<file path="src/rtl/cajero_pkg.sv">
// Shared constants for the PIN entry path: one-hot FSM encodings, BCD digit limits
// and the attempt-counter width helper.
package cajero_pkg;

  localparam int unsigned ESTADO_W = 4;
  localparam logic [ESTADO_W-1:0] ST_IDLE       = 4'b0001;
  localparam logic [ESTADO_W-1:0] ST_RECIBIENDO = 4'b0010;
  localparam logic [ESTADO_W-1:0] ST_COMPARAR   = 4'b0100;
  localparam logic [ESTADO_W-1:0] ST_BLOQUEO    = 4'b1000;

  localparam int unsigned DIGITO_W = 4;
  localparam logic [DIGITO_W-1:0] DIGITO_MAX = 4'd9;

  function automatic int unsigned intentos_w(input int unsigned max_intentos);
    return $clog2(max_intentos + 1);
  endfunction

endpackage

</file>
<file path="src/rtl/pin_shift_reg.sv">
// Digit collector: shifts accepted BCD digits in from the right and counts them;
// lleno_c flags the strobe that completes the PIN.
module pin_shift_reg
  import cajero_pkg::*;
#(
  parameter int unsigned PIN_DIGITS = 4
) (
  input  logic                           clk,
  input  logic                           reset,
  input  logic                           clear,
  input  logic                           shift_en,
  input  logic [DIGITO_W-1:0]            digito,
  output logic [DIGITO_W*PIN_DIGITS-1:0] datos,
  output logic                           lleno_c
);

  localparam int unsigned PIN_W = DIGITO_W * PIN_DIGITS;
  localparam int unsigned CNT_W = $clog2(PIN_DIGITS + 1);

  logic [CNT_W-1:0] cuenta;

  // Shift-based insert keeps the first-entered digit in the MS nibble for any width.
  always_ff @(posedge clk) begin
    if (reset || clear) begin
      datos  <= '0;
      cuenta <= '0;
    end else if (shift_en) begin
      datos  <= (datos << DIGITO_W) | PIN_W'(digito);
      cuenta <= cuenta + CNT_W'(1);
    end
  end

  assign lleno_c = shift_en && (cuenta == CNT_W'(PIN_DIGITS - 1));

endmodule

</file>
<file path="src/rtl/pin_verifier.sv">
// PIN entry and verification FSM with failed-attempt counting, warning and lockout.
// Optional inactivity timeout in RECIBIENDO is enabled by defining PIN_TIMEOUT_EN.
module pin_verifier
  import cajero_pkg::*;
#(
  parameter int unsigned PIN_DIGITS     = 4,
  parameter int unsigned MAX_INTENTOS   = 3,
  parameter int unsigned TIMEOUT_CICLOS = 1000
) (
  input  logic                                clk,
  input  logic                                reset,
  input  logic                                tarjeta_recibida,
  input  logic                                digito_stb,
  input  logic [DIGITO_W-1:0]                 digito,
  input  logic [DIGITO_W*PIN_DIGITS-1:0]      pin_correcto,
  output logic                                pin_ok,
  output logic                                pin_error,
  output logic                                advertencia,
  output logic                                bloqueo,
  output logic                                fin,
  output logic [intentos_w(MAX_INTENTOS)-1:0] intentos
);

  localparam int unsigned PIN_W = DIGITO_W * PIN_DIGITS;
  localparam int unsigned INT_W = intentos_w(MAX_INTENTOS);

  if (PIN_DIGITS < 1 || PIN_DIGITS > 8 || MAX_INTENTOS < 2 || MAX_INTENTOS > 15 ||
      TIMEOUT_CICLOS < 1) begin : g_param_check
    $error("pin_verifier: parameter out of range");
  end

  logic [ESTADO_W-1:0] state, state_d;
  logic                pin_ok_d, pin_error_d, fin_d, advertencia_d, bloqueo_d;
  logic [INT_W-1:0]    intentos_d;
  logic                fallo_c;
  logic                acepta_c, lleno_c, clear_c, timeout_c;
  logic [PIN_W-1:0]    datos;

  // Only digits strobed while the card stays present in RECIBIENDO are taken.
  assign acepta_c = (state == ST_RECIBIENDO) && tarjeta_recibida && digito_stb &&
                    (digito <= DIGITO_MAX);
  assign clear_c  = (state != ST_RECIBIENDO) || timeout_c;

  pin_shift_reg #(
    .PIN_DIGITS (PIN_DIGITS)
  ) u_shift (
    .clk      (clk),
    .reset    (reset),
    .clear    (clear_c),
    .shift_en (acepta_c),
    .digito   (digito),
    .datos    (datos),
    .lleno_c  (lleno_c)
  );

`ifdef PIN_TIMEOUT_EN
  localparam int unsigned TMR_W = $clog2(TIMEOUT_CICLOS + 1);
  logic [TMR_W-1:0] tmr;

  // Inactivity timer, reloaded on entry to RECIBIENDO, on each accepted digit and on expiry.
  always_ff @(posedge clk) begin
    if (reset || (state != ST_RECIBIENDO) || acepta_c || timeout_c) begin
      tmr <= '0;
    end else begin
      tmr <= tmr + TMR_W'(1);
    end
  end

  assign timeout_c = (state == ST_RECIBIENDO) && tarjeta_recibida && !acepta_c &&
                     (tmr == TMR_W'(TIMEOUT_CICLOS - 1));
`else
  assign timeout_c = 1'b0;
`endif

  always_ff @(posedge clk) begin
    if (reset) begin
      state       <= ST_IDLE;
      pin_ok      <= 1'b0;
      pin_error   <= 1'b0;
      fin         <= 1'b0;
      advertencia <= 1'b0;
      bloqueo     <= 1'b0;
      intentos    <= '0;
    end else begin
      state       <= state_d;
      pin_ok      <= pin_ok_d;
      pin_error   <= pin_error_d;
      fin         <= fin_d;
      advertencia <= advertencia_d;
      bloqueo     <= bloqueo_d;
      intentos    <= intentos_d;
    end
  end

  always_comb begin
    state_d       = ST_IDLE;
    pin_ok_d      = 1'b0;
    pin_error_d   = 1'b0;
    fin_d         = 1'b0;
    advertencia_d = advertencia;
    bloqueo_d     = bloqueo;
    intentos_d    = intentos;
    fallo_c       = 1'b0;

    case (state)
      ST_IDLE: begin
        state_d = tarjeta_recibida ? ST_RECIBIENDO : ST_IDLE;
      end
      ST_RECIBIENDO: begin
        if (!tarjeta_recibida) begin
          state_d = ST_IDLE;
        end else if (lleno_c) begin
          state_d = ST_COMPARAR;
        end else if (timeout_c) begin
          fallo_c = 1'b1;
        end else begin
          state_d = ST_RECIBIENDO;
        end
      end
      ST_COMPARAR: begin
        if (datos == pin_correcto) begin
          pin_ok_d      = 1'b1;
          fin_d         = 1'b1;
          intentos_d    = '0;
          advertencia_d = 1'b0;
          state_d       = ST_IDLE;
        end else begin
          fallo_c = 1'b1;
        end
      end
      ST_BLOQUEO: begin
        state_d   = ST_BLOQUEO;
        bloqueo_d = 1'b1;
      end
      default: state_d = ST_IDLE;
    endcase

    // Shared failed-attempt handling for a mismatch or an expired timer.
    if (fallo_c) begin
      pin_error_d = 1'b1;
      intentos_d  = intentos + INT_W'(1);
      if (intentos_d == INT_W'(MAX_INTENTOS)) begin
        bloqueo_d     = 1'b1;
        fin_d         = 1'b1;
        advertencia_d = 1'b0;
        state_d       = ST_BLOQUEO;
      end else begin
        advertencia_d = (intentos_d == INT_W'(MAX_INTENTOS - 1));
        state_d       = ST_RECIBIENDO;
      end
    end
  end

endmodule

</file>
<file path="config.mk">
export PLATFORM = asap7
export DESIGN_NAME = pin_verifier
export DESIGN_NICKNAME = d
export VERILOG_FILES = /design/src/rtl/cajero_pkg.sv /design/src/rtl/pin_shift_reg.sv /design/src/rtl/pin_verifier.sv
export SDC_FILE = /design/constraint.sdc
export NUM_CORES = 1
export LEC_CHECK = 0
export BUFFER_PORTS_ARGS = -buffer_cell BUFx2_ASAP7_75t_R
export CAP_MARGIN = 10
export CORE_MARGIN = 2
export CORE_UTILIZATION = 55
export CORNER = BC
export CTS_CLUSTER_DIAMETER = 30
export DETAILED_ROUTE_END_ITERATION = 12
export PLACE_DENSITY = 0.81
export SKIP_LAST_GASP = 1
export SLEW_MARGIN = 20
export SYNTH_ARGS = -nofsm -noshare
export SYNTH_HDL_FRONTEND = slang
export SYNTH_SLANG_ARGS = --single-unit
export TNS_END_PERCENT = 5
</file>
<file path="constraint.sdc">
# times in ps, capacitances in fF
create_clock -name clk -period 250 [get_ports clk]
set_input_delay 25 -clock clk [delete_from_list [all_inputs] [get_ports clk]]
set_output_delay 25 -clock clk [all_outputs]
set_load 2 [all_outputs]
</file>
==> results of run 1 <==
==> area by class of cell <==
class                   instances  area share
multi-input cells              96       0.431
flip-flops and latches         30       0.351
repair buffers                 31      0.0913
well taps                      44      0.0515
inverters                      25      0.0439
clock buffers                   8      0.0316
==> state kept, by name (all words and copies together), names as in the netlist <==
signal,count
pin_error,1
bloqueo,1
pin_ok,1
fin,1
u_shift.cuenta,3
state,4
intentos,2
advertencia,1
u_shift.datos,16
==> logic make-up after synthesis <==
| family | count (synthesis) |
|---|---|
| simple gates | 48 |
| buf+inv | 30 |
| flops | 30 |
| compound gates | 30 |
| xor+xnor | 18 |
==> placed cells by master (no fill, tap or decap), types with 2 or more instances in the layout <==
cell type,synthesis,final
AO21x1,5,5
AND2x2,3,3
NOR2x1,4,4
XOR2x2,17,17
OA211x2,16,16
OR3x1,7,7
DFFHQNx1,30,30
AND3x1,5,5
OR2x2,2,2
OA21x2,5,5
AND5x1,3,3
AND4x1,3,3
INVx1,25,25
NAND2x1,18,18
BUFx2,4,36
AOI21x1,3,3
==> through the flow <==
stage                      util  instances  setup WS, ps
after global routing      0.687        234          46.0
final                     0.687        234          49.5
after global placement    0.666        226          51.2
after detailed placement  0.666        226          48.1
after CTS                 0.687        234          50.9
after floorplan               -        156          43.1
==> worst paths after layout <==
check,startpoint,to,slack (ps)
worst max-delay path,state[3],u_shift.cuenta[0],49
worst max register to register,state[3],u_shift.cuenta[0],49
worst min register to register,bloqueo,bloqueo,37
worst min-delay path,reset,bloqueo,3
==> power by group through the flow <==
stage | logic (mW) | registers, mW | clock network, mW
after floorplan | 0.0197 | 0.190 | 0
after global placement | 0.0300 | 0.190 | 0
after detailed placement | 0.0307 | 0.190 | 0
after CTS | 0.0308 | 0.183 | 0.130
after global routing | 0.0319 | 0.183 | 0.137
final | 0.0309 | 0.183 | 0.130
==> routing by layer <==
| layer | share of wire | wire, um |
|---|---|---|
| M5 | 0.050 | 19 |
| M3 | 0.46 | 176 |
| M4 | 0.087 | 33 |
| M7 | 0 | 0 |
| M6 | 0 | 0 |
| M2 | 0.40 | 150 |
==> out/metrics.cfg, run 1 <==
[outcome]
status = finished clean

[worst_setup_path]
crit_type = flip-flop to flip-flop
max_stage_delay_ps = 52
worstPathCellList = NAND3x1 -> OR3x1 -> NOR3x1 -> XNOR2x2 -> AND2x2
required_ps = 280
start_kind = flip-flop
critPathBufInv = 0
cpLargestDelayFamily = simple AND/OR/NAND/NOR gates
cp-end-kind = flip-flop
cp_max_fo = 17
reg2reg_depth = 5
cpMaxStageDelayCell = DFFHQNx1
arrival_ps = 230
cp.depth = 5

[route]
viasPerCell = 6.03
drt_wl_total_um = 379
drcViolationCount = 0
wl_per_cell_um = 1.62
drtIter0Drc = 29
antenna_left = 0
dr.pass1.iters = 2
dr_total_vias = 1410

[power_and_ir_drop]
p_int_uw = 268
vdd_ir_drop_max_mv = 4.34
fin_total_pwr_uw = 344
p_sw_frac = 0.221
power_frac_comb = 0.090
p_leak_nw = 16.2
p_switching_uw = 76.2
clockPowerShare = 0.379
powerDensity_nw_per_um2 = 13800
pwr-share-seq = 0.531

[synth]
synth.yosys.seq_area_share = 0.416
avgSynthCellArea_um2 = 0.135
synth_top_flop_cell = DFFHQNx1
synth_simple_gate_area_frac = 0.216
synth-seq-cells = 30
synth_comb_area_leader = simple AND/OR/NAND/NOR gates
synth_nets = 180
ys_async_sr_fraction = 0
yosysWarnings = 1
synthDominantCellAreaShare = 0.416
ys_types = 22
synth-compound-area-share = 0.158
synth_xor_xnor_area_share = 0.137
synth.cell_area_um2 = 21.0
yosys.area_share.adder = 0
yosysMostFrequentCell = DFFHQNx1
synth.largest_area_cell = DFFHQNx1
synth_area_leaders = DFFHQNx1 42%, XOR2x2 13%, OA211x2 8.9%
synth_cells = 156
synthTopCellsByCount = 30 x DFFHQNx1, 25 x INVx1, 18 x NAND2x1

[placed_design]
numPortBuffers = 30
dp_hpwl_um = 306
post_dp_cell_area_um2 = 24.1
gp_congestion = 0.521

[clocking]
cts_tree = built
cts-root-buf = BUFx2
clock_latency_ps = 37
cts_setup_buffers = 0
cts_max_path_buffers = 2
cts.clk_slew.worst_paths_ps = 21
cts_buffers = 5
cts.sinks = 30
cts_resized = 0
htreeDepth = 2
cts_hold_buf = 0

[timing]
fmax_mhz = 4990
hold_viol_final = 0
drv_slew = 0
finalSetupViolCount = 0
tightest_slew_ps = 98.0
setup-tns-final_ps = 0
slew_headroom = 0.694
clock_skew_ps = 3.20
period_minus_slack_ps = 201
whs_ps = 3.09
finalCritPeriodShare = 0.802
rsz0062_at_grt = false

[grt]
grt_overflow_total = 0
use_m4 = 0.0280
use_m2 = 0.0928
grt.busiest_layer = M2
grt_pass1_wl_um = 600
first_global_vias = 1271
grt_use_m3 = 0.0885
grt_max_degree = 20
groute.usage.overall = 0.0462

[layout]
ff_latch_area_um2 = 8.75
areaGrowthSynthToFinish_pct = 18.6
final_nets = 213
fillers = 191
design_area_um2 = 24.9
multi_input_area_um2 = 10.7
num_antenna_cells = 0
drive_above_1_share = 0.447

[die]
pin_count = 31
rows = 22
start_util = 0.580
dieArea_um2 = 104
core_area_um2 = 36.2
floorplan.die.height_um = 10.2
die_w_um = 10.2

[hold_path]
hold_path.class = input pin to flip-flop
min_path_cells = 2

[flow_run]
max-cap-violations = 0

Note: power is estimated with default switching activity, not from simulation.
==> inputs of run 2 (changes only) <==
--- a/config.mk
+++ b/config.mk
@@ -5,14 +5,15 @@
 export SDC_FILE = /design/constraint.sdc
 export NUM_CORES = 1
 export LEC_CHECK = 0
+export ABC_AREA = 1
 export BUFFER_PORTS_ARGS = -buffer_cell BUFx2_ASAP7_75t_R
 export CAP_MARGIN = 10
 export CORE_MARGIN = 2
-export CORE_UTILIZATION = 55
+export CORE_UTILIZATION = 56
 export CORNER = BC
 export CTS_CLUSTER_DIAMETER = 30
 export DETAILED_ROUTE_END_ITERATION = 12
-export PLACE_DENSITY = 0.81
+export PLACE_DENSITY = 0.82
 export SKIP_LAST_GASP = 1
 export SLEW_MARGIN = 20
 export SYNTH_ARGS = -nofsm -noshare
==> constraint.sdc (replaced) <==
# times in ps, capacitances in fF
create_clock -name clk -period 205 [get_ports clk]
set_input_delay 20.5 -clock clk [delete_from_list [all_inputs] [get_ports clk]]
set_output_delay 20.5 -clock clk [all_outputs]
set_load 2 [all_outputs]
==> run 2 against run 1 <==
Compared with the run above: maximum frequency is 13% higher; clock skew is 0.97 ps lower; die area is 3.9% higher; sequential cell count stayed put.
==> out/metrics.cfg, run 2 <==
[outcome]
status = finished clean

[timing]
clock_skew_ps = 2.23
drv_slew = 0
setup_ws_ps = 27.4
tightest_slew_ps = 54.8
hold_viol_final = 0
setup-tns-final_ps = 0
finalCritPeriodShare = 0.866
finalSetupViolCount = 0
fmax_mhz = 5630
period_minus_slack_ps = 178
slew_headroom = 0.829
rsz0062_at_grt = false

[route]
wl_m2_um = 140
dr.pass1.iters = 2
antenna_left = 0
top_layer_used = M5
dr_total_vias = 1467
drt_wl_total_um = 387
viasPerCell = 5.75
drcViolationCount = 0
m4_length_um = 40
wl_per_cell_um = 1.52
wl_m3_um = 192
drtIter0Drc = 21

[worst_setup_path]
rr_startpoint = state[1]
path_common_cell = INVx2
cp_max_fo = 12
cp.depth = 7
max_stage_delay_ps = 44
reg2reg_to = u_shift.datos[9]
r2r_setup_slack_ps = 27
reg2reg_depth = 7
start_kind = flip-flop
crit_type = flip-flop to flip-flop
cpLargestDelayFamily = buffers and inverters
critPathBufInv = 3
cp-end-kind = flip-flop
cpMaxStageDelayCell = DFFHQNx1
arrival_ps = 204
required_ps = 231
endpoint = u_shift.datos[9]
critical_path.startpoint = state[1]
worstPathCellList = INVx2 -> AND4x2 -> NAND2x2 -> NOR2x2 -> INVx2 -> BUFx3 -> AOI21x1

[layout]
fillers = 203
reg.largest.list = u_shift.datos (16), state (4), u_shift.cuenta (3)
layout_commonest_cell = BUFx2
multi_input_area_um2 = 12.5
num_antenna_cells = 0
final_nets = 233
layout_common_cells = 42 x BUFx2, 30 x DFFHQNx1, 25 x AOI21x1
regMostFlops = u_shift.datos
areaGrowthSynthToFinish_pct = 18.0
largest_register_ffs = 16
fin_cells = 255
drive_above_1_share = 0.373
ff_latch_area_um2 = 8.75

[synth]
yosysWarnings = 1
synthDominantCellAreaShare = 0.384
synth_nets = 194
synth_cells = 170
synth_area_leaders = DFFHQNx1 38%, AOI21x1 13%, XNOR2x2 11%
ys_async_sr_fraction = 0
synth-seq-cells = 30
synth_top_flop_cell = DFFHQNx1
synthTopCellsByCount = 30 x DFFHQNx1, 25 x AOI21x1, 17 x INVx1, 17 x NOR2x1, 16 x XNOR2x2
avgSynthCellArea_um2 = 0.134
synth.yosys.seq_area_share = 0.384
ys_types = 24
synth.cell_area_um2 = 22.8
synth.largest_area_cell = DFFHQNx1
yosysMostFrequentCell = DFFHQNx1

[clocking]
clock_latency_ps = 35
cts-root-buf = BUFx2
cts_buffers = 5
cts_max_path_buffers = 2
cts_tree = built
cts.sinks = 30
cts_resized = 0
htreeDepth = 2
cts_hold_buf = 4
cts_setup_buffers = 0
cts.clk_slew.worst_paths_ps = 20

[placed_design]
dp_hpwl_um = 322
gp_congestion = 0.509
numPortBuffers = 30
place_inst = 243
pre_cts_slack_ps = 28.6

[grt]
first_global_vias = 1467
grt_overflow_total = 0
grt_max_degree = 15
groute.usage.overall = 0.0460
grt_pass1_wl_um = 657

[power_and_ir_drop]
p_leak_nw = 16.1
p_int_uw = 289
pwr-share-seq = 0.583
p_sw_frac = 0.238
vdd_ir_drop_max_mv = 4.25
power_frac_comb = 0.113
p_switching_uw = 90.3
powerDensity_nw_per_um2 = 14100
clockPowerShare = 0.305

[die]
floorplan.die.height_um = 10.4
pin_count = 31
die_w_um = 10.4
dieArea_um2 = 108
start_util = 0.581
core_area_um2 = 39.2
rows = 23

[flow_run]
max-cap-violations = 0

[hold_path]
hold_path.class = input pin to flip-flop

==> run 2: cell types whose count changed in the layout (fill, tap and decap cells not counted), sizes merged, moves of 10 or more <==
cell,previous run,this run
NOR2,4,18
OA211,16,0
XNOR2,1,16
AOI21,3,25
AO21,5,15
XOR2,17,0
==> run 2: worst reg2reg max path, stage by stage (launching register included) <==
cell and delay (ps):
DFFHQNx1 44, INVx2 9, AND4x2 31, NAND2x2 13, NOR2x2 10, INVx2 18
BUFx3 29, AOI21x1 14
==> run 2: power by group through the flow <==
| stage | registers, mW | logic (mW) | clock network (mW) |
|---|---|---|---|
| after floorplan | 0.230 | 0.0278 | 0 |
| after detailed placement | 0.230 | 0.0406 | 0 |
| final | 0.221 | 0.0427 | 0.116 |
| after global routing | 0.221 | 0.0443 | 0.123 |
| after CTS | 0.221 | 0.0424 | 0.116 |
| after global placement | 0.230 | 0.0402 | 0 |
==> run 2: worst min path at each step <==
stage              start          endpoint  cells past startpoint
2_1_floorplan  digito[0]  u_shift.datos[0]                      1
3_3_place_gp   digito[0]  u_shift.datos[0]                      2
3_5_place_dp   digito[0]  u_shift.datos[0]                      2
4_1_cts        digito[3]  u_shift.datos[3]                      2
5_1_grt        digito[0]  u_shift.datos[0]                      3
6_report           reset           bloqueo                      3
==> run 2: cells by family after synthesis <==
group / Yosys count / synth area share
xor+xnor: 16 / 0.113
simple gates: 46 / 0.191
flops: 30 / 0.384
compound gates: 52 / 0.245
buf+inv: 26 / 0.0678
==> run 2: through the flow <==
step	instance area [um^2]	hold slack, ps	utilization	power (mW)
after global placement	26.0	37.7	0.663	0.270
after floorplan	22.8	26.1	-	0.258
final	26.9	9.54	0.685	0.380
after detailed placement	26.0	37.8	0.663	0.271
after CTS	26.8	0.137	0.683	0.380
after global routing	26.9	8.24	0.685	0.389
==> run 2: layer usage <==
metal  GRT usage  up-vias
M7             0        -
M6             0        0
M5        0.0156        0
M4        0.0314       17
M3        0.0898       67
M2        0.0883      751
M1             -      632
==> run 2: final cells by class <==
| class | count | area share |
|---|---|---|
| Multi-Input combinational cell | 114 | 0.465 |
| Tap cell | 46 | 0.0499 |
| Inverter | 20 | 0.0342 |
| Sequential cell | 30 | 0.325 |
| Timing Repair Buffer | 38 | 0.107 |
| Clock buffer | 7 | 0.0190 |
==> inputs of run 3 (changes only) <==
--- a/config.mk
+++ b/config.mk
@@ -5,15 +5,14 @@
 export SDC_FILE = /design/constraint.sdc
 export NUM_CORES = 1
 export LEC_CHECK = 0
-export ABC_AREA = 1
 export BUFFER_PORTS_ARGS = -buffer_cell BUFx2_ASAP7_75t_R
 export CAP_MARGIN = 10
 export CORE_MARGIN = 2
-export CORE_UTILIZATION = 56
+export CORE_UTILIZATION = 45
 export CORNER = BC
 export CTS_CLUSTER_DIAMETER = 30
 export DETAILED_ROUTE_END_ITERATION = 12
-export PLACE_DENSITY = 0.82
+export PLACE_DENSITY = 0.69
 export SKIP_LAST_GASP = 1
 export SLEW_MARGIN = 20
 export SYNTH_ARGS = -nofsm -noshare
==> run 3 against run 2 <==
Compared with the run above: worst setup slack got worse by 9.6 ps; global-route usage decreased by 0.76 points; maximum frequency decreased by 5.1%; first-iteration DRC count increased by 52%; clock skew increased by 0.30 ps.
==> out/metrics.cfg, run 3 (synthesized netlist as in run 1, its figures left out) <==
[timing]
tightest_slew_ps = 83.3
setup-tns-final_ps = 0
rsz0062_at_grt = false
finalSetupViolCount = 0
finalCritPeriodShare = 0.913
slew_headroom = 0.740
clock_skew_ps = 2.53
fmax_mhz = 5340
hold_viol_final = 0
period_minus_slack_ps = 187
drv_slew = 0

[worst_setup_path]
worstPathCellList = XOR2x2 -> AND4x1 -> AND5x1 -> AO21x1 -> OA21x2 -> NOR2x1
cp_max_fo = 5
crit_type = flip-flop to flip-flop
start_kind = flip-flop
cp-end-kind = flip-flop
arrival_ps = 221
max_stage_delay_ps = 48
cpMaxStageDelayCell = DFFHQNx1
required_ps = 239

[die]
start_util = 0.480
core_area_um2 = 43.7
floorplan.die.height_um = 10.8
die_w_um = 10.8
dieArea_um2 = 117
rows = 24
pin_count = 31

[layout]
layout_common_cells = 38 x BUFx2, 30 x DFFHQNx1, 25 x INVx1
regMostFlops = u_shift.datos
num_antenna_cells = 0
largest_register_ffs = 16
fin_cells = 241
drive_above_1_share = 0.456
final_nets = 217
reg.largest.list = u_shift.datos (16), state (4), u_shift.cuenta (3)
layout_commonest_cell = BUFx2
areaGrowthSynthToFinish_pct = 19.4
design_area_um2 = 25.1

[route]
dr_total_vias = 1381
dr.pass1.iters = 3
antenna_left = 0
wl_per_cell_um = 1.53
viasPerCell = 5.73
drcViolationCount = 0
drtIter0Drc = 32
drt_wl_total_um = 368

[clocking]
cts.clk_slew.worst_paths_ps = 19
cts_buffers = 5
htreeDepth = 2
cts_hold_buf = 1
cts_resized = 0
cts.sinks = 30
cts_max_path_buffers = 2
cts_setup_buffers = 0
cts-root-buf = BUFx2
cts_tree = built
clock_latency_ps = 35

[flow_run]
max-cap-violations = 0

[placed_design]
numPortBuffers = 30
place_inst = 233
dp_hpwl_um = 298
gp_congestion = 0.507
post_dp_cell_area_um2 = 24.5

[grt]
grt_overflow_total = 0
first_global_vias = 1314
groute.usage.overall = 0.0384
grt_max_degree = 20
grt_pass1_wl_um = 590

[power_and_ir_drop]
powerDensity_nw_per_um2 = 15000
fin_total_pwr_uw = 375
p_leak_nw = 16.3
vdd_ir_drop_max_mv = 2.64

[outcome]
status = finished clean

[hold_path]
hold_path.class = input pin to flip-flop

## run 3: final cells by class
cell class | count | area, um^2
clock buffer | 7 | 0.510
sequential | 30 | 8.75
fill | 235 | 18.6
multi-input combinational | 96 | 10.7
timing repair buffer | 35 | 2.61
tap | 48 | 1.40
inverter | 25 | 1.09
## run 3: final timing paths
path	from	endpoint	slack, ps	depth (start not counted)
worst max-delay path	u_shift.datos[10]	state[3]	18	6
worst min-delay path	digito[2]	u_shift.datos[2]	5	2
worst max register to register	u_shift.datos[10]	state[3]	18	6
worst min register to register	bloqueo	bloqueo	36	1
## run 3: power breakdown
part	leakage [nW]	switching [mW]	internal (mW)
combinational	11.1	0.0151	0.0226
clock	0.304	0.0689	0.0452
sequential	4.92	0.00168	0.222
## run 3: critical path, delay by kind of cell, from the launching register on
family	cells	cell delay, ps
xor gates and xnor gates	1	28
AOI/OAI and AO/OA	2	50
DFF	1	48
and+or+nand+nor	3	60
## run 3: stage by stage
stage / hold WS (ps) / utilization / setup WS, ps
2_1_floorplan: 31.6 / - / 0.428
3_3_place_gp: 36.3 / 0.560 / 15.2
3_5_place_dp: 36.4 / 0.560 / 13.7
4_1_cts: 3.73 / 0.574 / 17.5
5_1_grt: 2.18 / 0.574 / 12.0
6_report: 4.97 / 0.574 / 17.8
## run 3: metal layers
layer	wire [um]	vias to the layer above	share of wire	GRT usage
M1	-	586	-	-
M6	0	0	0	0
M4	32	20	0.087	0.0203
M5	24	0	0.065	0.0242
M2	159	704	0.43	0.0817
M3	152	71	0.41	0.0642
M7	0	-	0	0
